This run uses the ASAP7 PDK with modified .lib files. The gates' delay, capacitance and power values were changed, so the results differ from those of the original ASAP7. The other PDK files (.lef, .gds, wire RC) are unchanged.

## config.mk

```make
export PLATFORM = asap7
export DESIGN_NAME = conv_loop_ctrl
export DESIGN_NICKNAME = d
export VERILOG_FILES = /design/src/rtl/conv_ctrl_pkg.sv /design/src/rtl/wrap_counter.sv /design/src/rtl/conv_loop_ctrl.sv
export SDC_FILE = /design/constraint.sdc
export NUM_CORES = 1
export LEC_CHECK = 0
export BUFFER_PORTS_ARGS = -buffer_cell BUFx2_ASAP7_75t_R
export CAP_MARGIN = 20
export CORE_MARGIN = 2.5
export CORE_UTILIZATION = 45
export CORNER = TC
export DETAILED_ROUTE_END_ITERATION = 16
export PLACE_DENSITY = 0.68
export RECOVER_POWER = 100
export SYNTH_ARGS = -nofsm -noshare
export SYNTH_HDL_FRONTEND = slang
export SYNTH_SLANG_ARGS = --single-unit
export TC_NLDM_LIB_FILES = /design/modified/asap7sc7p5t_AO_RVT_TT_nldm_211120.lib /design/modified/asap7sc7p5t_INVBUF_RVT_TT_nldm_220122.lib /design/modified/asap7sc7p5t_OA_RVT_TT_nldm_211120.lib /design/modified/asap7sc7p5t_SIMPLE_RVT_TT_nldm_211120.lib /design/modified/asap7sc7p5t_SEQ_RVT_TT_nldm_220123.lib
export TNS_END_PERCENT = 1
```

## constraint.sdc

```tcl
# times in ps, capacitances in fF
create_clock -name clk -period 400 [get_ports clk]
set_input_delay 80 -clock clk [delete_from_list [all_inputs] [get_ports clk]]
set_output_delay 80 -clock clk [all_outputs]
set_load 10 [all_outputs]
```

## src/rtl/conv_ctrl_pkg.sv

```systemverilog
// Shared types and index-width helpers for the convolution loop controller.
package conv_ctrl_pkg;

  typedef enum logic [1:0] {
    ST_IDLE = 2'd0,
    ST_RUN  = 2'd1,
    ST_OUT  = 2'd2
  } state_e;

  // Unsigned index width for a loop of n iterations (at least 1 bit).
  function automatic int unsigned idx_w(input int unsigned n);
    return (n <= 1) ? 1 : $clog2(n);
  endfunction

  // Signed coordinate width for a map dimension of n pixels.
  function automatic int unsigned coord_w(input int unsigned n);
    return $clog2(n) + 1;
  endfunction

endpackage

```

## src/rtl/wrap_counter.sv

```systemverilog
// Loop counter: advances on inc, returns to zero after max, flags wrap in the same cycle.
module wrap_counter #(
  parameter int unsigned WIDTH = 4
) (
  input  logic             clk,
  input  logic             rst_n,
  input  logic             inc,
  input  logic [WIDTH-1:0] max,
  output logic [WIDTH-1:0] count,
  output logic             wrap
);

  logic [WIDTH-1:0] count_q, count_d;

  always_comb begin
    count_d = count_q;
    if (inc) count_d = (count_q == max) ? '0 : count_q + WIDTH'(1);
  end

  always_ff @(posedge clk) begin
    if (!rst_n) count_q <= '0;
    else        count_q <= count_d;
  end

  assign count = count_q;
  assign wrap  = inc && (count_q == max);

endmodule

```

## src/rtl/conv_loop_ctrl.sv

```systemverilog
// Convolution loop sequencer: walks oy/ox/och-group/ky/kx/ich, emits step indices
// with padding detection, and hands each finished group to the output side.
module conv_loop_ctrl
  import conv_ctrl_pkg::*;
#(
  parameter int unsigned FEATURE_MAP_WIDTH  = 64,
  parameter int unsigned FEATURE_MAP_HEIGHT = 64,
  parameter int unsigned INPUT_NB_CHANNELS  = 4,
  parameter int unsigned OUTPUT_NB_CHANNELS = 32,
  parameter int unsigned KERNEL_SIZE        = 3,
  parameter int unsigned OC_PARALLEL        = 4,
  localparam int unsigned ICW = idx_w(INPUT_NB_CHANNELS),
  localparam int unsigned KW  = idx_w(KERNEL_SIZE),
  localparam int unsigned OBW = idx_w(OUTPUT_NB_CHANNELS),
  localparam int unsigned XW  = idx_w(FEATURE_MAP_WIDTH),
  localparam int unsigned YW  = idx_w(FEATURE_MAP_HEIGHT),
  localparam int unsigned CXW = coord_w(FEATURE_MAP_WIDTH),
  localparam int unsigned CYW = coord_w(FEATURE_MAP_HEIGHT)
) (
  input  logic                  clk,
  input  logic                  arst_n_in,
  input  logic                  start,
  input  logic                  cfg_same_pad,
  input  logic                  cfg_stride2,
  input  logic                  con_valid,
  output logic                  con_ready,
  output logic                  step_fire,
  output logic signed [CXW-1:0] in_x,
  output logic signed [CYW-1:0] in_y,
  output logic [ICW-1:0]        ich,
  output logic [KW-1:0]         kx,
  output logic [KW-1:0]         ky,
  output logic [OBW-1:0]        och_base,
  output logic                  pad_zero,
  output logic                  acc_first,
  output logic                  acc_last,
  output logic                  output_valid,
  input  logic                  output_ready,
  output logic [XW-1:0]         output_x,
  output logic [YW-1:0]         output_y,
  output logic [OBW-1:0]        output_ch,
  output logic                  running,
  output logic                  done
);

  localparam int unsigned W  = FEATURE_MAP_WIDTH;
  localparam int unsigned H  = FEATURE_MAP_HEIGHT;
  localparam int unsigned K  = KERNEL_SIZE;
  localparam int unsigned NG = OUTPUT_NB_CHANNELS / OC_PARALLEL;
  localparam int unsigned GW = idx_w(NG);
  localparam int unsigned XI = XW + KW + 3;
  localparam int unsigned YI = YW + KW + 3;

  // Last output column/row index for each padding/stride combination.
  localparam logic [XW-1:0] OXM_V1 = XW'(W - K);
  localparam logic [XW-1:0] OXM_V2 = XW'((W - K) / 2);
  localparam logic [XW-1:0] OXM_S1 = XW'(W - 1);
  localparam logic [XW-1:0] OXM_S2 = XW'((W + 1) / 2 - 1);
  localparam logic [YW-1:0] OYM_V1 = YW'(H - K);
  localparam logic [YW-1:0] OYM_V2 = YW'((H - K) / 2);
  localparam logic [YW-1:0] OYM_S1 = YW'(H - 1);
  localparam logic [YW-1:0] OYM_S2 = YW'((H + 1) / 2 - 1);

  localparam logic signed [XI-1:0] HALF_KX = XI'(K / 2);
  localparam logic signed [YI-1:0] HALF_KY = YI'(K / 2);
  localparam logic signed [XI-1:0] W_LIM   = XI'(W);
  localparam logic signed [YI-1:0] H_LIM   = YI'(H);

  state_e state_q, state_d;
  logic   same_q, same_d;
  logic   stride2_q, stride2_d;
  logic   done_q, done_d;

  logic [ICW-1:0] ich_cnt;
  logic [KW-1:0]  kx_cnt, ky_cnt;
  logic [GW-1:0]  grp_cnt;
  logic [XW-1:0]  ox_cnt, ox_max;
  logic [YW-1:0]  oy_cnt, oy_max;
  logic ich_wrap, kx_wrap, ky_wrap, grp_wrap, ox_wrap, oy_wrap;

  logic run_st, out_st, out_accept, pad_c;
  logic [XI-1:0] ox_scaled;
  logic [YI-1:0] oy_scaled;
  logic signed [XI-1:0] in_x_w;
  logic signed [YI-1:0] in_y_w;

  assign run_st     = (state_q == ST_RUN);
  assign out_st     = (state_q == ST_OUT);
  assign out_accept = out_st && output_ready;

  assign ox_max = same_q ? (stride2_q ? OXM_S2 : OXM_S1) : (stride2_q ? OXM_V2 : OXM_V1);
  assign oy_max = same_q ? (stride2_q ? OYM_S2 : OYM_S1) : (stride2_q ? OYM_V2 : OYM_V1);

  // Inner counters wrap to zero on the group's last step; outer ones move on output accept.
  wrap_counter #(.WIDTH(ICW)) u_ich (.clk(clk), .rst_n(arst_n_in), .inc(step_fire),
    .max(ICW'(INPUT_NB_CHANNELS - 1)), .count(ich_cnt), .wrap(ich_wrap));
  wrap_counter #(.WIDTH(KW)) u_kx (.clk(clk), .rst_n(arst_n_in), .inc(ich_wrap),
    .max(KW'(K - 1)), .count(kx_cnt), .wrap(kx_wrap));
  wrap_counter #(.WIDTH(KW)) u_ky (.clk(clk), .rst_n(arst_n_in), .inc(kx_wrap),
    .max(KW'(K - 1)), .count(ky_cnt), .wrap(ky_wrap));
  wrap_counter #(.WIDTH(GW)) u_grp (.clk(clk), .rst_n(arst_n_in), .inc(out_accept),
    .max(GW'(NG - 1)), .count(grp_cnt), .wrap(grp_wrap));
  wrap_counter #(.WIDTH(XW)) u_ox (.clk(clk), .rst_n(arst_n_in), .inc(grp_wrap),
    .max(ox_max), .count(ox_cnt), .wrap(ox_wrap));
  wrap_counter #(.WIDTH(YW)) u_oy (.clk(clk), .rst_n(arst_n_in), .inc(ox_wrap),
    .max(oy_max), .count(oy_cnt), .wrap(oy_wrap));

  // Input coordinate computed wide so the pad test never sees a wrapped value.
  assign ox_scaled = stride2_q ? (XI'(ox_cnt) << 1) : XI'(ox_cnt);
  assign oy_scaled = stride2_q ? (YI'(oy_cnt) << 1) : YI'(oy_cnt);
  assign in_x_w = $signed(ox_scaled) + $signed(XI'(kx_cnt)) - (same_q ? HALF_KX : '0);
  assign in_y_w = $signed(oy_scaled) + $signed(YI'(ky_cnt)) - (same_q ? HALF_KY : '0);
  assign pad_c  = in_x_w[XI-1] || (in_x_w >= W_LIM) || in_y_w[YI-1] || (in_y_w >= H_LIM);

  assign in_x      = in_x_w[CXW-1:0];
  assign in_y      = in_y_w[CYW-1:0];
  assign ich       = ich_cnt;
  assign kx        = kx_cnt;
  assign ky        = ky_cnt;
  assign och_base  = OBW'(32'(grp_cnt) * OC_PARALLEL);
  assign pad_zero  = run_st && pad_c;
  assign con_ready = run_st && !pad_c;
  assign step_fire = run_st && (pad_c || con_valid);
  assign acc_first = run_st && (ky_cnt == '0) && (kx_cnt == '0) && (ich_cnt == '0);
  assign acc_last  = run_st && (ky_cnt == KW'(K - 1)) && (kx_cnt == KW'(K - 1))
                     && (ich_cnt == ICW'(INPUT_NB_CHANNELS - 1));

  assign output_valid = out_st;
  assign output_x     = ox_cnt;
  assign output_y     = oy_cnt;
  assign output_ch    = och_base;
  assign running      = (state_q != ST_IDLE);
  assign done         = done_q;

  always_comb begin
    state_d   = state_q;
    same_d    = same_q;
    stride2_d = stride2_q;
    done_d    = 1'b0;
    unique case (state_q)
      ST_IDLE: begin
        if (start) begin
          state_d   = ST_RUN;
          same_d    = cfg_same_pad;
          stride2_d = cfg_stride2;
        end
      end
      ST_RUN: begin
        if (step_fire && acc_last) state_d = ST_OUT;
      end
      ST_OUT: begin
        if (output_ready) begin
          if (oy_wrap) begin
            state_d = ST_IDLE;
            done_d  = 1'b1;
          end else begin
            state_d = ST_RUN;
          end
        end
      end
      default: state_d = ST_IDLE;
    endcase
  end

  always_ff @(posedge clk) begin
    if (!arst_n_in) begin
      state_q   <= ST_IDLE;
      same_q    <= 1'b0;
      stride2_q <= 1'b0;
      done_q    <= 1'b0;
    end else begin
      state_q   <= state_d;
      same_q    <= same_d;
      stride2_q <= stride2_d;
      done_q    <= done_d;
    end
  end

endmodule
```

## asap7_excerpts/config.mk

```make
# Excerpt of asap7/config.mk
# The design's config.mk overrides what is set with ?=.
export DONT_USE_CELLS          = *x1p*_ASAP7* *xp*_ASAP7*
export DONT_USE_CELLS          += SDF* ICG*
export IO_PLACER_H             ?= M4
export IO_PLACER_V             ?= M5
export PLACE_DENSITY ?= 0.60
export MIN_ROUTING_LAYER       ?= M2
export MIN_CLK_ROUTING_LAYER   ?= M4
export MAX_ROUTING_LAYER       ?= M7
```

## asap7_excerpts/tech.lef

```lef
# Excerpt of asap7/lef/asap7_tech_1x_201209.lef
LAYER M1
  TYPE ROUTING ;
  DIRECTION VERTICAL ;
  PITCH 0.036 ;
  WIDTH 0.018 ;
END M1
LAYER M2
  TYPE ROUTING ;
  DIRECTION HORIZONTAL ;
  WIDTH 0.018 ;
  PITCH 0.045 0.036 ;
END M2
LAYER M3
  TYPE ROUTING ;
  DIRECTION VERTICAL ;
  PITCH 0.036 ;
  WIDTH 0.018 ;
END M3
LAYER M4
  TYPE ROUTING ;
  DIRECTION HORIZONTAL ;
  PITCH 0.048 ;
  WIDTH 0.024 ;
END M4
LAYER M5
  TYPE ROUTING ;
  DIRECTION VERTICAL ;
  PITCH 0.048 ;
  WIDTH 0.024 ;
END M5
LAYER M6
  TYPE ROUTING ;
  DIRECTION HORIZONTAL ;
  PITCH 0.064 ;
  WIDTH 0.032 ;
END M6
LAYER M7
  TYPE ROUTING ;
  DIRECTION VERTICAL ;
  PITCH 0.064 ;
  WIDTH 0.032 ;
  TYPE ROUTING ;
  DIRECTION VERTICAL ;
END M7
# Excerpt of asap7/lef/asap7sc7p5t_28_R_1x_220121a.lef
SITE asap7sc7p5t
  CLASS CORE ;
  SIZE 0.054 BY 0.270 ;
END asap7sc7p5t
```

## asap7_excerpts/setRC.tcl

```tcl
# Excerpt of asap7/setRC.tcl
# kohm/um and fF/um, for estimates until the routed wires are extracted.
set_layer_rc -layer M2 -resistance 4.62311E-02 -capacitance 1.84542E-01
set_layer_rc -layer M3 -resistance 3.63251E-02 -capacitance 1.53955E-01
set_layer_rc -layer M4 -resistance 2.03083E-02 -capacitance 1.89434E-01
set_layer_rc -layer M5 -resistance 1.93005E-02 -capacitance 1.71593E-01
set_layer_rc -layer M6 -resistance 1.18619E-02 -capacitance 1.76146E-01
set_layer_rc -layer M7 -resistance 1.25311E-02 -capacitance 1.47030E-01
set_wire_rc -signal -resistance 3.23151E-02 -capacitance 1.73323E-01
set_wire_rc -clock -resistance 5.13971E-02 -capacitance 1.44549E-01
```

## asap7_excerpts/modified/cells.lib

```liberty
/* Modified .lib (not the original ASAP7 values) */
/* An excerpt, not the whole library; the values are the modified ones that the flow read. Cells:
   for some kinds of gate, the type with the most total area after synthesis (run 1). Some cells of
   the worst setup path after layout (run 1) are included. Delay tables are given for some arcs of
   that path, cut to the rows and columns near its slews and loads. Of an arc's conditions, only
   those that set its delay on the path are kept. The other tables are samples, cut to their first
   index points. All files have the units and conditions of the first. Everything else is left out.
   */
/* /design/modified/asap7sc7p5t_AO_RVT_TT_nldm_211120.lib (modified) */
library (asap7sc7p5t_AO_RVT_TT_nldm_211120) {
  delay_model : table_lookup;
  capacitive_load_unit (1,ff);
  leakage_power_unit : "1pW";
  time_unit : "1ps";
  voltage_unit : "1V";
  input_threshold_pct_fall : 50;
  input_threshold_pct_rise : 50;
  nom_voltage : 0.7;
  output_threshold_pct_fall : 50;
  output_threshold_pct_rise : 50;
  slew_lower_threshold_pct_fall : 10;
  slew_lower_threshold_pct_rise : 10;
  slew_upper_threshold_pct_fall : 90;
  slew_upper_threshold_pct_rise : 90;
  lu_table_template (delay_template_7x7_x1) {
    variable_1 : input_net_transition;
    variable_2 : total_output_net_capacitance;
  }
  power_lut_template (power_template_7x7_x1) {
    variable_1 : input_transition_time;
    variable_2 : total_output_net_capacitance;
  }
  cell (AO21x1_ASAP7_75t_R) {
    area : 0.08748;
    leakage_power () {
      value : 81.2931;
    }
    pin (Y) {
      direction : output;
      function : "(A1 * A2) + (B)";
      internal_power () {
        related_pin : "B";
        when : "(!A1 * !A2)";
        rise_power (power_template_7x7_x1) {
          index_1 ("5, 10");
          index_2 ("0.72, 1.44, 2.88");
          values ( \
            "0.16778, 0.174509, 0.180019", \
            "0.160874, 0.167223, 0.172935" \
          );
        }
      }
    }
    pin (A1) {
      direction : input;
      capacitance : 0.700592;
    }
    pin (A2) {
      direction : input;
      capacitance : 0.718225;
    }
    pin (B) {
      direction : input;
      capacitance : 0.719129;
    }
  }
  cell (AO32x1_ASAP7_75t_R) {
    area : 0.11664;
    pin (Y) {
      direction : output;
      function : "(A1 * A2 * A3) + (B1 * B2)";
      timing () {
        related_pin : "A1";
        timing_sense : positive_unate;
        timing_type : combinational;
        when : "(A2 * A3 * B1 * !B2)";
        cell_fall (delay_template_7x7_x1) {
          index_1 ("10, 20, 40");
          index_2 ("0.72, 1.44");
          values ( \
            "17.5973, 19.7185", \
            "19.1264, 21.2566", \
            "22.114, 24.2692" \
          );
        }
      }
    }
    pin (A1) {
      direction : input;
      capacitance : 0.633023;
    }
    pin (A2) {
      direction : input;
      capacitance : 0.525259;
    }
    pin (A3) {
      direction : input;
      capacitance : 0.586312;
    }
    pin (B1) {
      direction : input;
      capacitance : 0.558244;
    }
    pin (B2) {
      direction : input;
      capacitance : 0.505428;
    }
  }
}
/* /design/modified/asap7sc7p5t_INVBUF_RVT_TT_nldm_220122.lib (modified) */
library (asap7sc7p5t_INVBUF_RVT_TT_nldm_211120) {
  lu_table_template (delay_template_7x7_x1) {
    variable_1 : input_net_transition;
    variable_2 : total_output_net_capacitance;
  }
  cell (BUFx2_ASAP7_75t_R) {
    area : 0.0729;
    leakage_power () {
      value : 110.505;
    }
    pin (Y) {
      direction : output;
      function : "A";
    }
    pin (A) {
      direction : input;
      capacitance : 0.710591;
    }
  }
  cell (BUFx6f_ASAP7_75t_R) {
    area : 0.1458;
    pin (Y) {
      direction : output;
      function : "A";
      timing () {
        related_pin : "A";
        timing_sense : positive_unate;
        timing_type : combinational;
        cell_fall (delay_template_7x7_x1) {
          index_1 ("10, 20, 40, 80");
          index_2 ("2.88, 5.76, 11.52");
          values ( \
            "18.0395, 20.3349, 24.1777", \
            "21.6856, 23.9485, 27.7916", \
            "27.8192, 30.1943, 34.171", \
            "36.2901, 38.8756, 43.0182" \
          );
        }
      }
    }
    pin (A) {
      direction : input;
      capacitance : 1.59982;
    }
  }
  cell (INVx1_ASAP7_75t_R) {
    area : 0.04374;
    leakage_power () {
      value : 34.788;
    }
    pin (Y) {
      direction : output;
      function : "!A";
      timing () {
        related_pin : "A";
        timing_sense : negative_unate;
        timing_type : combinational;
        cell_fall (delay_template_7x7_x1) {
          index_1 ("10, 20");
          index_2 ("0.72, 1.44, 2.88, 5.76");
          values ( \
            "4.70494, 6.19736, 9.05045, 14.731", \
            "6.16472, 8.15832, 11.225, 16.8952" \
          );
        }
      }
    }
    pin (A) {
      direction : input;
      capacitance : 0.582732;
    }
  }
}
/* /design/modified/asap7sc7p5t_OA_RVT_TT_nldm_211120.lib (modified) */
library (asap7sc7p5t_OA_RVT_TT_nldm_211120) {
  lu_table_template (delay_template_7x7_x1) {
    variable_1 : input_net_transition;
    variable_2 : total_output_net_capacitance;
  }
  cell (OA21x2_ASAP7_75t_R) {
    area : 0.10206;
    leakage_power () {
      value : 103.137;
    }
    pin (Y) {
      direction : output;
      function : "(A1 * B) + (A2 * B)";
      timing () {
        related_pin : "A2";
        timing_sense : positive_unate;
        timing_type : combinational;
        cell_fall (delay_template_7x7_x1) {
          index_1 ("10, 20");
          index_2 ("2.88, 5.76");
          values ( \
            "21.7187, 26.0704", \
            "24.1122, 28.475" \
          );
        }
      }
    }
    pin (A1) {
      direction : input;
      capacitance : 0.587965;
    }
    pin (A2) {
      direction : input;
      capacitance : 0.619984;
    }
    pin (B) {
      direction : input;
      capacitance : 0.607013;
    }
  }
}
/* /design/modified/asap7sc7p5t_SIMPLE_RVT_TT_nldm_211120.lib (modified) */
library (asap7sc7p5t_SIMPLE_RVT_TT_nldm_211120) {
  lu_table_template (delay_template_7x7_x1) {
    variable_1 : input_net_transition;
    variable_2 : total_output_net_capacitance;
  }
  power_lut_template (power_template_7x7_x1) {
    variable_1 : input_transition_time;
    variable_2 : total_output_net_capacitance;
  }
  cell (AND2x2_ASAP7_75t_R) {
    area : 0.08748;
    leakage_power () {
      value : 166.262;
    }
    pin (Y) {
      direction : output;
      function : "(A * B)";
      timing () {
        related_pin : "A";
        timing_sense : positive_unate;
        timing_type : combinational;
        cell_rise (delay_template_7x7_x1) {
          index_1 ("5, 10");
          index_2 ("1.44, 2.88");
          values ( \
            "15.5011, 18.3594", \
            "16.4673, 19.3171" \
          );
        }
      }
    }
    pin (A) {
      direction : input;
      capacitance : 0.44466;
    }
    pin (B) {
      direction : input;
      capacitance : 0.484216;
    }
  }
  cell (FAx1_ASAP7_75t_R) {
    area : 0.20412;
    leakage_power () {
      value : 176.117;
    }
    pin (CON) {
      direction : output;
      function : "(!A * !B) + (!A * !CI) + (!B * !CI)";
      timing () {
        related_pin : "CI";
        timing_sense : negative_unate;
        timing_type : combinational;
        when : "(!A * B)";
        cell_rise (delay_template_7x7_x1) {
          index_1 ("5, 10");
          index_2 ("0.72, 1.44");
          values ( \
            "9.82048, 12.9102", \
            "10.6383, 13.7151" \
          );
        }
      }
    }
    pin (SN) {
      direction : output;
      function : "(A * B * !CI) + (A * !B * CI) + (!A * B * CI) + (!A * !B * !CI)";
    }
    pin (A) {
      direction : input;
      capacitance : 2.37505;
    }
    pin (B) {
      direction : input;
      capacitance : 2.59572;
    }
    pin (CI) {
      direction : input;
      capacitance : 1.9428;
    }
  }
  cell (NAND2x1_ASAP7_75t_R) {
    area : 0.08748;
    leakage_power () {
      value : 45.6178;
    }
    pin (Y) {
      direction : output;
      function : "(!A) + (!B)";
      timing () {
        related_pin : "A";
        timing_sense : negative_unate;
        timing_type : combinational;
        cell_rise (delay_template_7x7_x1) {
          index_1 ("10, 20");
          index_2 ("0.72, 1.44");
          values ( \
            "7.7392, 9.69856", \
            "10.0804, 12.0029" \
          );
        }
      }
    }
    pin (A) {
      direction : input;
      capacitance : 1.13871;
    }
    pin (B) {
      direction : input;
      capacitance : 1.13888;
    }
  }
  cell (NOR2x1_ASAP7_75t_R) {
    area : 0.08748;
    leakage_power () {
      value : 77.9597;
    }
    pin (Y) {
      direction : output;
      function : "(!A * !B)";
      timing () {
        related_pin : "A";
        timing_sense : negative_unate;
        timing_type : combinational;
        cell_rise (delay_template_7x7_x1) {
          index_1 ("5, 10, 20");
          index_2 ("0.72, 1.44, 2.88");
          values ( \
            "5.31779, 6.92535, 10.0923", \
            "6.17932, 7.79957, 10.9829", \
            "7.54718, 9.3501, 12.5506" \
          );
        }
      }
    }
    pin (A) {
      direction : input;
      capacitance : 1.1816;
    }
    pin (B) {
      direction : input;
      capacitance : 1.20027;
    }
  }
  cell (OR3x1_ASAP7_75t_R) {
    area : 0.08748;
    leakage_power () {
      value : 85.9443;
    }
    pin (Y) {
      direction : output;
      function : "(A) + (B) + (C)";
    }
    pin (A) {
      direction : input;
      capacitance : 0.567849;
    }
    pin (B) {
      direction : input;
      capacitance : 0.53094;
    }
    pin (C) {
      direction : input;
      capacitance : 0.531214;
    }
  }
  cell (OR5x1_ASAP7_75t_R) {
    area : 0.11664;
    pin (Y) {
      direction : output;
      function : "(A) + (B) + (C) + (D) + (E)";
      timing () {
        related_pin : "A";
        timing_sense : positive_unate;
        timing_type : combinational;
        cell_fall (delay_template_7x7_x1) {
          index_1 ("5, 10, 20");
          index_2 ("0.72, 1.44, 2.88, 5.76");
          values ( \
            "25.0288, 28.12, 33.0665, 41.1317", \
            "25.5647, 28.6497, 33.5931, 41.6658", \
            "26.973, 30.0624, 34.9991, 43.0706" \
          );
        }
      }
    }
    pin (A) {
      direction : input;
      capacitance : 0.495995;
    }
    pin (B) {
      direction : input;
      capacitance : 0.45088;
    }
    pin (C) {
      direction : input;
      capacitance : 0.449286;
    }
    pin (D) {
      direction : input;
      capacitance : 0.449891;
    }
    pin (E) {
      direction : input;
      capacitance : 0.485706;
    }
  }
  cell (TIELOx1_ASAP7_75t_R) {
    area : 0.04374;
    leakage_power () {
      value : 0.910575;
    }
    pin (L) {
      direction : output;
      function : "0";
    }
  }
  cell (XNOR2x2_ASAP7_75t_R) {
    area : 0.16038;
    leakage_power () {
      value : 160.845;
    }
    pin (Y) {
      direction : output;
      function : "(A * B) + (!A * !B)";
      timing () {
        related_pin : "B";
        timing_sense : positive_unate;
        timing_type : combinational;
        when : "A";
        cell_fall (delay_template_7x7_x1) {
          index_1 ("5, 10, 20");
          index_2 ("1.44, 2.88");
          values ( \
            "16.4785, 18.7547", \
            "17.2577, 19.5393", \
            "18.7877, 21.0733" \
          );
        }
      }
      timing () {
        related_pin : "B";
        timing_sense : negative_unate;
        timing_type : combinational;
        when : "!A";
        cell_fall (delay_template_7x7_x1) {
          index_1 ("5, 10, 20");
          index_2 ("1.44, 2.88, 5.76");
          values ( \
            "21.5016, 23.8038, 27.5468", \
            "22.4363, 24.7172, 28.4635", \
            "24.0901, 26.3863, 30.1277" \
          );
        }
      }
      internal_power () {
        related_pin : "B";
        when : "!A";
        rise_power (power_template_7x7_x1) {
          index_1 ("5, 10, 20");
          index_2 ("1.44, 2.88");
          values ( \
            "0.597423, 0.606985", \
            "0.592593, 0.601759", \
            "0.58548, 0.594646" \
          );
        }
      }
    }
    pin (A) {
      direction : input;
      capacitance : 1.17691;
    }
    pin (B) {
      direction : input;
      capacitance : 1.13782;
    }
  }
}
/* /design/modified/asap7sc7p5t_SEQ_RVT_TT_nldm_220123.lib (modified) */
library (asap7sc7p5t_SEQ_RVT_TT_nldm_220123) {
  lu_table_template (delay_template_7x7) {
    variable_1 : input_net_transition;
    variable_2 : total_output_net_capacitance;
  }
  power_lut_template (passive_power_template_7x1) {
    variable_1 : input_transition_time;
  }
  cell (DFFHQNx1_ASAP7_75t_R) {
    area : 0.2916;
    leakage_power () {
      value : 124.058;
    }
    pin (QN) {
      direction : output;
      function : "IQN";
    }
    pin (CLK) {
      direction : input;
      capacitance : 0.531704;
      internal_power () {
        when : "(!D * !QN)";
        fall_power (passive_power_template_7x1) {
          index_1 ("5, 10");
          values ( \
            "0.59679, 0.593221" \
          );
        }
      }
    }
    pin (D) {
      direction : input;
      capacitance : 0.625881;
    }
    ff (IQN,IQNN) {
      clocked_on : "CLK";
      next_state : "!D";
    }
  }
  cell (DFFHQNx2_ASAP7_75t_R) {
    area : 0.30618;
    pin (QN) {
      direction : output;
      function : "IQN";
      timing () {
        related_pin : "CLK";
        timing_sense : non_unate;
        timing_type : rising_edge;
        cell_fall (delay_template_7x7) {
          index_1 ("40, 80, 160");
          index_2 ("5.76, 11.52");
          values ( \
            "78.1211, 91.0297", \
            "85.4685, 98.3813", \
            "95.2342, 108.146" \
          );
        }
      }
    }
    pin (CLK) {
      direction : input;
      capacitance : 0.531842;
    }
    pin (D) {
      direction : input;
      capacitance : 0.626112;
    }
    ff (IQN,IQNN) {
      clocked_on : "CLK";
      next_state : "!D";
    }
  }
}
```

(results with the modified .lib)
Word level (Yosys, flattened, before mapping)
Cells that the tools add are included.
- $add $sub $neg: 10
- order comparisons: 2
- equal/unequal tests: 11
- multiplexer cells: 18
- reductions and logical operators: 29
- operator list (cell ; count):
    2-to-1 mux 6 bit ; 5
    adder 7 x 2 -> 8 bit ; 2
    logical AND 1 bit ; 16
    2-to-1 mux 7 bit ; 2
    adder 6 x 1 -> 6 bit (second input constant) ; 2
    == test 6 bit ; 2
    2-to-1 mux 2 bit ; 6
    greater-or-equal comparator 11 x 8 -> 1 bit (second input constant) ; 1
    subtractor 8 x 11 -> 11 bit ; 1
    greater-or-equal comparator 9 x 8 -> 1 bit (second input constant) ; 1
    subtractor 8 x 1 -> 9 bit ; 1
    == test 2 bit (second input constant) ; 4
    logical NOT 2 bit ; 4
    adder 2 x 1 -> 2 bit (second input constant) ; 3
    case mux 2 bit (3 select lines) ; 1
    AND reduction 3 bit ; 2
    logical OR 1 bit ; 4
    inequality test 2 bit (second input constant) ; 2
    adder 3 x 1 -> 3 bit (second input constant) ; 1
    == test 3 bit (second input constant) ; 1
    2-to-1 mux 1 bit ; 3
    2-to-1 mux 3 bit ; 1
    == test 2 x 1 -> 1 bit (second input constant) ; 1
    inequality test 2 x 1 -> 1 bit (second input constant) ; 1
    other kinds (3) ; 3
- bits in registers: 26
- bits of input ports: 7
- output and inout port bits: 50

Depth between registers and ports, before layout
Gate-level depths: netlist (run 1).
- depth in word-level cells: 12
- mapped depth: 13
- gate-level depth less buffers: 11

Modules after synthesis
Synthesis (run 1) repeated with hierarchy kept, for this count alone.
- cell total of the unflattened synthesis: 344
- area, all modules: 41.640 µm²
- by module, submodules not included (module ; instances ; cells each ; area an instance (µm²) ; seq. area each (µm²)):
    conv_loop_ctrl ; 1 ; 190 ; 20.966 ; 1.458
    wrap_counter at u_ox ... ; 2 ; 40 ; 5.395 ; 1.750
    wrap_counter at u_ich ... ; 3 ; 18 ; 2.377 ; 0.583
    wrap_counter at u_grp ; 1 ; 20 ; 2.756 ; 0.875

Least setup slack after synthesis (run 1)
Ideal clock, no wire load.
- path type: reg2out
- from: register stride2_q
- to: output step_fire
- data arrival time: 315.4 ps
- required time: 320.0 ps
- slack: 4.6 ps
- stages on the path, launching flop included: 11
- path buffers: 3
- cells stage by stage: DFFHQNx1 > BUFx3 > BUFx3 > AND3x1 > FAx1 > INVx1 > AO32x1 > XNOR2x2 > OR5x1 > OA21x2 > BUFx6f
- RTL lines (item ; RTL line ; source):
    start, declared ; conv_loop_ctrl.sv:71 ; logic stride2_q, stride2_d;
    start signal, assigned ; conv_loop_ctrl.sv:174 ; stride2_q <= stride2_d;
    2-to-1 mux 7 bit ; conv_loop_ctrl.sv:110 ; assign oy_scaled = stride2_q ? (YI'(oy_cnt) << 1) : YI'(oy_cnt);
    adder 7 x 2 -> 8 bit ; conv_loop_ctrl.sv:112 ; assign in_y_w = $signed(oy_scaled) + $signed(YI'(ky_cnt)) - (same_q ? HALF_KY : '0);
    subtractor 8 x 1 -> 9 bit ; conv_loop_ctrl.sv:112 ;
    net in_y[6] ; conv_loop_ctrl.sv:29 ; output logic signed [CYW-1:0] in_y,
    greater-or-equal comparator 9 x 8 -> 1 bit ; conv_loop_ctrl.sv:113 ; assign pad_c = in_x_w[XI-1] || (in_x_w >= W_LIM) || in_y_w[YI-1] || (in_y_w >= H_LIM);
    logical OR 1 bit ; conv_loop_ctrl.sv:113 ;
    logical OR 1 bit ; conv_loop_ctrl.sv:123 ; assign step_fire = run_st && (pad_c || con_valid);
    logical AND 1 bit ; conv_loop_ctrl.sv:123 ;
    end, declared ; conv_loop_ctrl.sv:27 ; output logic step_fire,
The timed path passes the listed nets, and every way through them passes these cells.

Worst setup path in the final report (run 1)
- from: register stride2_q
- to: output step_fire
- longest elaborated chain between the ends: 9
- RTL lines (item ; RTL line ; source):
    2-to-1 mux 7 bit ; conv_loop_ctrl.sv:109 ; assign ox_scaled = stride2_q ? (XI'(ox_cnt) << 1) : XI'(ox_cnt);
    adder 7 x 2 -> 8 bit ; conv_loop_ctrl.sv:111 ; assign in_x_w = $signed(ox_scaled) + $signed(XI'(kx_cnt)) - (same_q ? HALF_KX : '0);
    subtractor 8 x 11 -> 11 bit ; conv_loop_ctrl.sv:111 ;
    greater-or-equal comparator 11 x 8 -> 1 bit ; conv_loop_ctrl.sv:113 ;
    logical OR 1 bit (2 in a row) ; conv_loop_ctrl.sv:113 ;
    logical OR 1 bit (*) ; conv_loop_ctrl.sv:113 ;
    logical OR 1 bit (*) ; conv_loop_ctrl.sv:123 ;
    logical AND 1 bit (*) ; conv_loop_ctrl.sv:123 ;
Mark *: on every way between the ends. The rest lies on a longest branch, timed or not.

Cells and area after synthesis (run 1), for the excerpt's cell types
- cells by type (cell type ; count ; total area (µm²)):
    DFFHQNx1 ; 26 ; 7.582
    XNOR2x2 ; 26 ; 4.170
    AO21x1 ; 31 ; 2.712
    AND2x2 ; 27 ; 2.362
    NAND2x1 ; 21 ; 1.837
    OR3x1 ; 18 ; 1.575
    INVx1 ; 31 ; 1.356
    OA21x2 ; 13 ; 1.327
    BUFx2 ; 15 ; 1.094
    BUFx6f ; 4 ; 0.583
    NOR2x1 ; 6 ; 0.525
    AO32x1 ; 4 ; 0.467
    FAx1 ; 2 ; 0.408
    OR5x1 ; 1 ; 0.117
    TIELOx1 ; 1 ; 0.044
    other types (24) ; 103 ; 11.300
    all cells ; 329 ; 37.456

Worst setup path after layout (run 1), arc by arc
Extracted parasitics: loads include the wires, and delays are computed at the effective capacitance, not at the whole load.
- path type: reg2out
- launch clock arrival: 54.7 ps
- arc by arc (cell type ; arc ; edge in and out ; input wire delay (ps) ; slew at the input (ps) ; fanout ; load capacitance (fF) ; cell delay (ps) ; arrival at the output (ps)):
    DFFHQNx2 ; CLK->QN ; rise->fall ; 0.0 ; 49.0 ; 5 ; 6.34 ; 80.9 ; 135.7
    BUFx6f ; A->Y ; fall->fall ; 0.3 ; 40.6 ; 6 ; 4.91 ; 29.5 ; 165.5
    NAND2x1 ; A->Y ; fall->rise ; 0.3 ; 11.9 ; 1 ; 0.77 ; 8.3 ; 174.1
    OA21x2 ; B->Y ; rise->rise ; 0.1 ; 13.3 ; 3 ; 2.48 ; 19.9 ; 194.1
    XNOR2x2 ; B->Y ; rise->fall ; 0.2 ; 12.8 ; 1 ; 2.10 ; 23.9 ; 218.2
    FAx1 ; CI->CON ; fall->rise ; 0.2 ; 9.3 ; 1 ; 0.62 ; 10.1 ; 228.5
    INVx1 ; A->Y ; rise->fall ; 0.0 ; 17.5 ; 2 ; 1.79 ; 8.3 ; 236.8
    AO32x1 ; A1->Y ; fall->fall ; 0.2 ; 10.0 ; 1 ; 1.07 ; 18.6 ; 255.6
    XNOR2x2 ; B->Y ; fall->fall ; 0.1 ; 8.9 ; 3 ; 1.99 ; 17.9 ; 273.6
    OR5x1 ; A->Y ; fall->fall ; 0.1 ; 8.9 ; 2 ; 2.02 ; 30.4 ; 304.1
    OA21x2 ; A2->Y ; fall->fall ; 0.3 ; 18.1 ; 6 ; 5.12 ; 26.7 ; 331.1
    BUFx6f ; A->Y ; fall->fall ; 0.7 ; 19.3 ; 1 ; 10.27 ; 26.1 ; 357.9
- data arrival time: 359.0 ps
- required time: 320.0 ps
- slack: -39.0 ps

(results with the modified .lib)
==> flow_summary.json, run 1 <==
{
  "status": "finished, violations left",
  "violations": "setup timing",
  "synth_top_area_cell": "DFFHQNx1",
  "ff2ff_path_depth": 11,
  "relSlewSlack": 0.697,
  "grt_pass1_vias": 2654,
  "grt-ovfl-total": 0,
  "fp.dieW_um": 14.1,
  "drc_errors": 0,
  "cp-startpoint": "stride2_q$_SDFFE_PN0P_",
  "fp-row-count": 33,
  "drt-total-wl_um": 836,
  "r2r-start": "stride2_q$_SDFFE_PN0P_",
  "path_clk_slew_ps": 49,
  "leakage_nw": 34.6,
  "numCtsBuffers": 3,
  "cts.htree.levels": 1,
  "final_area_um2": 44.1,
  "drt_iter0_markers": 60,
  "dpl.cell_count": 442,
  "cp_num_buf_inv": 3,
  "final.setup.worst_slack_ps": -39.0,
  "finalHoldViolations": 0,
  "die_y_um": 14.1,
  "root_buffer": "BUFx2",
  "io_pins": 57,
  "max_cap_violations": 0,
  "synthesis.instances": 329,
  "crit_arrival_ps": 359,
  "synthTopCellsByArea": "DFFHQNx1 20%, XNOR2x2 11%, AO21x1 7.2%, AND2x2 6.3%, AND3x1 4.9%",
  "cts_sinks": 26,
  "gp_congestion": 0.576,
  "syn2layout_area_growth_pct": 17.8,
  "clock_path_buffers": 2,
  "core_area_um2": 80.8,
  "power_mw": 0.452,
  "cpLargestDelayFamily": "flip-flops",
  "synth_warnings": 1,
  "port_buffers": 52,
  "yosysTopAreaCellShare": 0.202,
  "avgSynthCellArea_um2": 0.114,
  "cellPowerDensity_nw_per_um2": 10200,
  "synth-seq-cells": 26,
  "crit_cells": 11,
  "ctsHoldBuffers": 0,
  "nNetsFinal": 398,
  "stdcell_count": 453,
  "dpl_worst_slack_ps": 12.7,
  "crit_chain": "BUFx6f -> NAND2x1 -> OA21x2 -> XNOR2x2 -> FAx1 -> INVx1 -> AO32x1 -> XNOR2x2 -> OR5x1 -> OA21x2 -> BUFx6f",
  "r2r_end": "u_ky.count[0]$_SDFFE_PN0P_",
  "rrSetupSlack_ps": 59,
  "cpPeakStageDelay_ps": 81,
  "tightest_slew_ps": 96.8,
  "track_usage": 0.0497,
  "ir_drop_mv": 2.81,
  "grt_max_degree": 20,
  "worst-path-max-fanout": 6,
  "grt_setup_unrepaired": "true",
  "path_class": "reg2out",
  "ant_nets": 0,
  "fp.dieArea_um2": 199,
  "antenna_cells": 0,
  "fin_hold_ws_ps": 37.3,
  "ys_types": 39,
  "grt_pass1_wl_um": 1300,
  "firstDrtPassIters": 4,
  "cp-end-kind": "primary output",
  "dpl.hpwl_um": 680,
  "hold_class": "in2reg",
  "synth.cell_area_um2": 37.5,
  "slew_viol_final": 0,
  "placed_area_um2": 42.6,
  "start_util": 0.463,
  "wl_per_cell_um": 1.85,
  "setup_viol": 7,
  "async_reset_ff_frac": 0,
  "critical_path.slowest_cell": "DFFHQNx2",
  "crit_required_ps": 320,
  "ys.flop_type": "DFFHQNx1",
  "final.period_utilization": 1.10,
  "num_vias": 2960,
  "avgViaCountPerCell": 6.53,
  "fmax_mhz": 2280,
  "crit_path_end": "step_fire",
  "post-route-util": 0.546,
  "setup_tns_ps": -138,
  "yosysSeqAreaShare": 0.202,
  "drive_gt1_frac": 0.470,
  "tritoncts": "done",
  "period_minus_slack_ps": 439,
  "startpoint_type": "flop",
  "skew_ps": 6.85,
  "insertion_delay_ps": 56
}
==> cells in the mapped netlist, drive strengths merged (2+ instances only) <==
master and count:
AND3 21, DFFHQN 26, AND4 8, NAND2 21, AO32 4, XOR2 6, BUF 28, XNOR2 27
OR3 18, AND2 28, AOI211 2, OA22 2, AOI21 7, OAI21 8, OR2 6, OA211 4
FA 2, AO22 3, NOR2 6, OR4 10, OA21 13, AND5 3, INV 35, AO21 34
==> placed cells by master, fill, tap and decap left out, drive strengths merged, types with 7 or more instances in the layout <==
cell type and n:
BUF 83, INV 35, AO21 34, AND2 28, XNOR2 27, DFFHQN 26, NAND2 21, AND3 21
OR3 18, OA21 13, OR4 10, AND4 8, OAI21 8, AOI21 7
==> flip-flops by register name, summed over array words and instances, names as in the netlist <==
register / cells
u_ox.count: 6
u_oy.count: 6
u_grp.count: 3
state_q: 2
u_ich.count: 2
u_kx.count: 2
u_ky.count: 2
done: 1
same_q: 1
stride2_q: 1
==> timing repair <==
| action | CTS | global route |
|---|---|---|
| gates cloned | 2 | 0 |
| resized for setup | 27 | 1 |
| endpoints found under the setup margin | 9 | 11 |
| setup buffers | 5 | 1 |
| pin swaps | 3 | 0 |
==> worst min path at each step <==
stage / to / depth (start not counted) / startpoint / slack (ps)
after floorplan: u_grp.count[1]$_SDFFE_PN0P_ / 2 / u_grp.count[1]$_SDFFE_PN0P_ / 57
after global placement: u_grp.count[1]$_SDFFE_PN0P_ / 2 / u_grp.count[1]$_SDFFE_PN0P_ / 59
after detailed placement: u_grp.count[1]$_SDFFE_PN0P_ / 2 / u_grp.count[1]$_SDFFE_PN0P_ / 60
after CTS: done$_SDFF_PN0_ / 2 / output_ready / 35
after global routing: done$_SDFF_PN0_ / 2 / output_ready / 35
final: done$_SDFF_PN0_ / 2 / output_ready / 37
==> where the power goes <==
part	switching (mW)	internal, mW	total [mW]	leakage, nW
registers	0.00489	0.0853	0.0902	3.15
logic	0.169	0.156	0.325	31.2
clock network	0.0247	0.0118	0.0365	0.166
total	0.198	0.253	0.452	34.6
==> layout make-up <==
class / instances / area (um^2)
multi-input cells: 239 / 25.8
repair buffers: 80 / 6.78
well taps: 66 / 1.92
clock buffers: 3 / 0.219
inverters: 35 / 1.60
tie cells: 4 / 0.175
flip-flops and latches: 26 / 7.61
fillers: 465 / 36.7
==> per-layer routing <==
metal  track usage  vias up  share of wire  wire, um
M5          0.0100        0          0.025        21
M6               0        0              0         0
M4          0.0359       25           0.16       131
M3          0.0843      154           0.41       345
M2           0.115     1561           0.40       337
M7               0        -              0         0
M1               -     1220              -         -
==> cells by family (layout without fill, tap and decap cells) <==
group           Yosys count  in the layout  share of synthesized area
other cells               1              4                    0.00117
compound gates           80             80                      0.229
fa+ha+maj                 3              3                     0.0144
xor+xnor                 33             33                      0.142
flops                    26             26                      0.202
buf+inv                  63            118                      0.110
simple gates            123            123                      0.301
Note: power is estimated with default switching activity, not from simulation.
==> inputs of run 2 (changes only) <==
CORE_UTILIZATION = 57   (was 45)
PLACE_DENSITY = 0.83   (was 0.68)
clock period = 415 ps   (was 400 ps; I/O delays follow)
(results with the modified .lib)
==> run 2 against run 1 <==
The run still ends with setup timing unresolved. Sequential cell count is the same. Final cell count is 2.0% lower. Critical path type unchanged. Largest cell class unchanged. Clock-buffer cell count unchanged. Register-to-register slack improved by 15 ps. Setup slack improved by 21 ps. Clock power about the same. Combinational power decreased by 4%. Total power is 3.5% lower.
==> flow_summary.json, run 2 (synthesis results as in run 1) <==
{
  "status": "finished, violations left",
  "violations": "setup timing",
  "port_buffers": 52,
  "r2r_end": "u_ky.count[0]$_SDFFE_PN0P_",
  "finalHoldViolations": 0,
  "placed_area_um2": 42.0,
  "skew_ps": 5.48,
  "rrSetupSlack_ps": 74,
  "grt_pass1_wl_um": 1310,
  "drt_iter0_markers": 116,
  "grt-ovfl-total": 0,
  "firstDrtPassIters": 4,
  "numCtsBuffers": 3,
  "nNetsFinal": 396,
  "ff2ff_path_depth": 10,
  "crit_arrival_ps": 350,
  "insertion_delay_ps": 55,
  "cts_sinks": 26,
  "grt_pass1_vias": 2761,
  "drc_errors": 0,
  "worst-path-max-fanout": 8,
  "worst_path_most_repeated_cell": "BUFx6f",
  "fp.dieW_um": 13.1,
  "stdcell_count": 444,
  "max_cap_violations": 0,
  "top_layer": "M5",
  "slew_viol_final": 0,
  "power_mw": 0.436,
  "crit_required_ps": 332,
  "dpl.hpwl_um": 668,
  "m2_length_um": 312,
  "critical_path.slowest_cell": "DFFHQNx1",
  "ir_drop_mv": 2.82,
  "num_vias": 3006,
  "startpoint_type": "flop",
  "path_class": "reg2out",
  "final_common_cell": "BUFx2",
  "dpl.cell_count": 429,
  "relSlewSlack": 0.725,
  "final_area_um2": 44.1,
  "grt_max_degree": 20,
  "avgViaCountPerCell": 6.77,
  "dpl_worst_slack_ps": 16.8,
  "wl_m3_um": 367,
  "cts.htree.levels": 1,
  "leakage_nw": 35.1,
  "fp-row-count": 29,
  "crit_chain": "BUFx6f -> BUFx6f -> AND2x4 -> AOI21x1 -> OR4x1 -> AO32x1 -> XNOR2x2 -> OR5x1 -> OA21x2 -> BUFx6f",
  "fp.dieArea_um2": 172,
  "wl_per_cell_um": 1.88,
  "gp_congestion": 0.597,
  "root_buffer": "BUFx2",
  "grt_setup_unrepaired": "true",
  "crit_path_end": "step_fire",
  "cp-startpoint": "stride2_q$_SDFFE_PN0P_",
  "wl_m4_um": 134,
  "die_y_um": 13.1,
  "final.setup.worst_slack_ps": -17.7,
  "hold_class": "in2reg",
  "drive_gt1_frac": 0.469,
  "syn2layout_area_growth_pct": 17.8,
  "period_minus_slack_ps": 433,
  "cpPeakStageDelay_ps": 74,
  "setup_viol": 4,
  "cp-end-kind": "primary output",
  "final.period_utilization": 1.04,
  "r2r-start": "stride2_q$_SDFFE_PN0P_",
  "fmax_mhz": 2310,
  "core_area_um2": 63.0,
  "clock_path_buffers": 2,
  "tritoncts": "done",
  "final_cell_mix": "53 x BUFx2, 30 x INVx1, 29 x AO21x1",
  "io_pins": 57,
  "tightest_slew_ps": 88.1,
  "start_util": 0.595,
  "fin_hold_ws_ps": 38.2,
  "track_usage": 0.0578,
  "path_clk_slew_ps": 49,
  "antenna_cells": 0,
  "cellPowerDensity_nw_per_um2": 9890,
  "drt-total-wl_um": 835,
  "ant_nets": 0
}
[run 2: cell type report]
class	count	area, um^2
Tie cell	4	0.175
Sequential cell	26	7.61
Fill cell	357	18.9
Inverter	35	1.62
Tap cell	58	1.69
Clock inverter	1	0.0583
Clock buffer	3	0.219
Timing Repair Buffer	78	6.82
Multi-Input combinational cell	239	25.9
[run 2: layer usage]
| metal | global-route usage | up-vias |
|---|---|---|
| M1 | - | 1217 |
| M2 | 0.128 | 1566 |
| M3 | 0.106 | 199 |
| M4 | 0.0385 | 24 |
| M5 | 0.00962 | 0 |
| M6 | 0 | 0 |
| M7 | 0 | - |
[run 2: how the worst min path moves through the flow]
stage,startpoint,endpoint,slack [ps],cells after the start
final,output_ready,done$_SDFF_PN0_,38,2
after global routing,output_ready,done$_SDFF_PN0_,37,2
after CTS,output_ready,done$_SDFF_PN0_,38,2
after detailed placement,u_grp.count[1]$_SDFFE_PN0P_,u_grp.count[1]$_SDFFE_PN0P_,60,2
after global placement,u_grp.count[1]$_SDFFE_PN0P_,u_grp.count[1]$_SDFFE_PN0P_,59,2
after floorplan,u_grp.count[1]$_SDFFE_PN0P_,u_grp.count[1]$_SDFFE_PN0P_,57,2
[run 2: worst max-delay path: cells and delay by family (launching register included)]
kind            cells  cell delay [ps]
xor+xnor            1               18
compound gates      3               50
flops               1               74
simple gates        3               74
buf+inv             3               76
[run 2: timing repair]
item	4_1_cts	5_1_grt
pin swaps	2	0
setup endpoints to repair	5	8
setup buffers	11	0
gates resized for setup	23	9
hold buffers	0	0
cloned	0	0
[run 2: report_power, final]
group / internal [mW] / leakage, nW / switching [mW] / total [mW]
clock: 0.0123 / 0.201 / 0.0245 / 0.0368
combinational: 0.149 / 31.8 / 0.163 / 0.313
sequential: 0.0821 / 3.15 / 0.00440 / 0.0865
total: 0.244 / 35.1 / 0.192 / 0.436
[run 2: metrics by stage]
step / TNS (ps) / utilization
after floorplan: 0 / -
after global placement: 0 / 0.666
after detailed placement: 0 / 0.666
after CTS: -44.3 / 0.698
after global routing: -99.2 / 0.700
final: -52.7 / 0.700
==> inputs of run 3 (changes only) <==
BUFFER_PORTS_ARGS = -buffer_cell BUFx4_ASAP7_75t_R   (was -buffer_cell BUFx2_ASAP7_75t_R)
PLACE_DENSITY = 0.94   (was 0.83)
(results with the modified .lib)
==> run 3 against run 2 <==
The run still ends with setup timing unresolved. Wire length grew 1.8%. Hold slack gained 5.1 ps. Via count grew 2.5%. Setup slack lost 11 ps. Register-to-register slack gained 5 ps. Fmax shrank 2.5%. Final cell count grew 0.23%. Cell area grew 3.4%. Non-clock buffer count grew 1. Clock skew grew 0.93 ps. Die area is the same.
==> flow_summary.json, run 3 (synthesis results as in run 1) <==
{
  "status": "finished, violations left",
  "violations": "setup timing",
  "cp_num_buf_inv": 3,
  "worst-path-max-fanout": 6,
  "critical_path.slowest_cell": "DFFHQNx1",
  "gp_congestion": 0.611,
  "path_clk_slew_ps": 52,
  "m2_length_um": 286,
  "wl_m4_um": 158,
  "io_pins": 57,
  "drt-total-wl_um": 850,
  "drive_gt1_frac": 0.473,
  "setup_viol": 4,
  "clock_path_buffers": 2,
  "fp.dieArea_um2": 172,
  "grt_pass1_wl_um": 1330,
  "track_usage": 0.0590,
  "tritoncts": "done",
  "ir_drop_mv": 2.69,
  "grt-ovfl-total": 0,
  "max_cap_violations": 0,
  "firstDrtPassIters": 4,
  "num_vias": 3080,
  "ant_nets": 0,
  "placed_area_um2": 43.6,
  "wl_per_cell_um": 1.91,
  "relSlewSlack": 0.713,
  "grt_pass1_vias": 2788,
  "leakage_nw": 38.5,
  "insertion_delay_ps": 56,
  "wl_m3_um": 379,
  "cpPeakStageDelay_ps": 74,
  "die_y_um": 13.1,
  "numCtsBuffers": 3,
  "slew_viol_final": 0,
  "fp-row-count": 29,
  "cts.htree.levels": 1,
  "final_common_cell": "BUFx4",
  "root_buffer": "BUFx2",
  "final.period_utilization": 1.07,
  "crit_chain": "BUFx6f -> NAND2x1 -> OA21x2 -> XNOR2x2 -> FAx1 -> INVx2 -> AO32x1 -> XNOR2x2 -> OR5x1 -> OA21x2 -> BUFx6f",
  "nNetsFinal": 397,
  "tightest_slew_ps": 91.9,
  "core_area_um2": 63.0,
  "hold_class": "in2reg",
  "path_class": "reg2out",
  "avgViaCountPerCell": 6.92,
  "ctsHoldBuffers": 0,
  "cellPowerDensity_nw_per_um2": 9980,
  "skew_ps": 6.41,
  "final_area_um2": 45.6,
  "period_minus_slack_ps": 444,
  "antenna_cells": 0,
  "port_buffers": 52,
  "cts_sinks": 26,
  "drc_errors": 0,
  "start_util": 0.595,
  "fp.dieW_um": 13.1,
  "final_cell_mix": "45 x BUFx4, 30 x INVx1, 29 x AO21x1",
  "fmax_mhz": 2250,
  "startpoint_type": "flop",
  "syn2layout_area_growth_pct": 21.8,
  "crit_arrival_ps": 361,
  "final.setup.worst_slack_ps": -28.9,
  "drt_iter0_markers": 130,
  "grt_max_degree": 20,
  "cpLargestDelayFamily": "flip-flops",
  "grt_setup_unrepaired": "true",
  "dpl.hpwl_um": 692,
  "fin_hold_ws_ps": 43.3,
  "finalHoldViolations": 0,
  "crit_required_ps": 332,
  "setup_tns_ps": -76.7,
  "cp-end-kind": "primary output"
}
==> run 3: layout make-up <==
class,count,area [um^2]
inverters,35,1.62
flip-flops and latches,26,7.61
repair buffers,79,8.22
multi-input cells,239,26.0
clock buffers,3,0.219
fillers,321,17.4
well taps,58,1.69
tie cells,4,0.175
clock inverters,1,0.0875
==> run 3: metal layers <==
layer / up-vias / track usage / share of wire
M7: - / 0 / 0
M6: 0 / 0 / 0
M5: 0 / 0.0113 / 0.031
M4: 25 / 0.0413 / 0.19
M3: 238 / 0.110 / 0.45
M2: 1596 / 0.126 / 0.34
M1: 1221 / - / -
==> run 3: final timing paths <==
path	start	endpoint	slack [ps]	cells after the start
min	output_ready	done$_SDFF_PN0_	43	2
min reg2reg	u_grp.count[1]$_SDFFE_PN0P_	u_grp.count[1]$_SDFFE_PN0P_	57	2
max	stride2_q$_SDFFE_PN0P_	step_fire	-29	11
max reg2reg	stride2_q$_SDFFE_PN0P_	u_ky.count[1]$_SDFFE_PN0P_	79	12
==> run 3: timing repair <==
action                                  in CTS  in global routing
gates resized for setup                     21                  3
pin swaps                                    2                  0
endpoints found under the setup margin       5                  7
setup buffers                               10                  2
==> run 3: worst register-to-register path, stage by stage, from the launching register on <==
cell and delay (ps):
DFFHQNx1 75, BUFx6f 29, BUFx6f 21, AND2x4 17, AOI21x1 7, OR3x1 26
NAND2x1 9, AND5x1 34, OR5x1 20, OA21x2 27, BUFx3 22, AND5x1 32
AO21x2 11
==> run 3: power by group <==
group	switching, mW	internal, mW
Combinational	0.164	0.165
Sequential	0.00454	0.0821
Clock	0.0256	0.0131
Total	0.195	0.261
==> run 3: stage by stage <==
step           power (mW)  setup WS [ps]  std cells  utilization
2_1_floorplan       0.326           16.6        332            -
3_3_place_gp        0.392           19.7        429        0.691
3_5_place_dp        0.394           17.5        429        0.691
4_1_cts             0.451          -25.0        443        0.720
5_1_grt             0.467          -39.6        445        0.724
6_report            0.455          -28.9        445        0.724
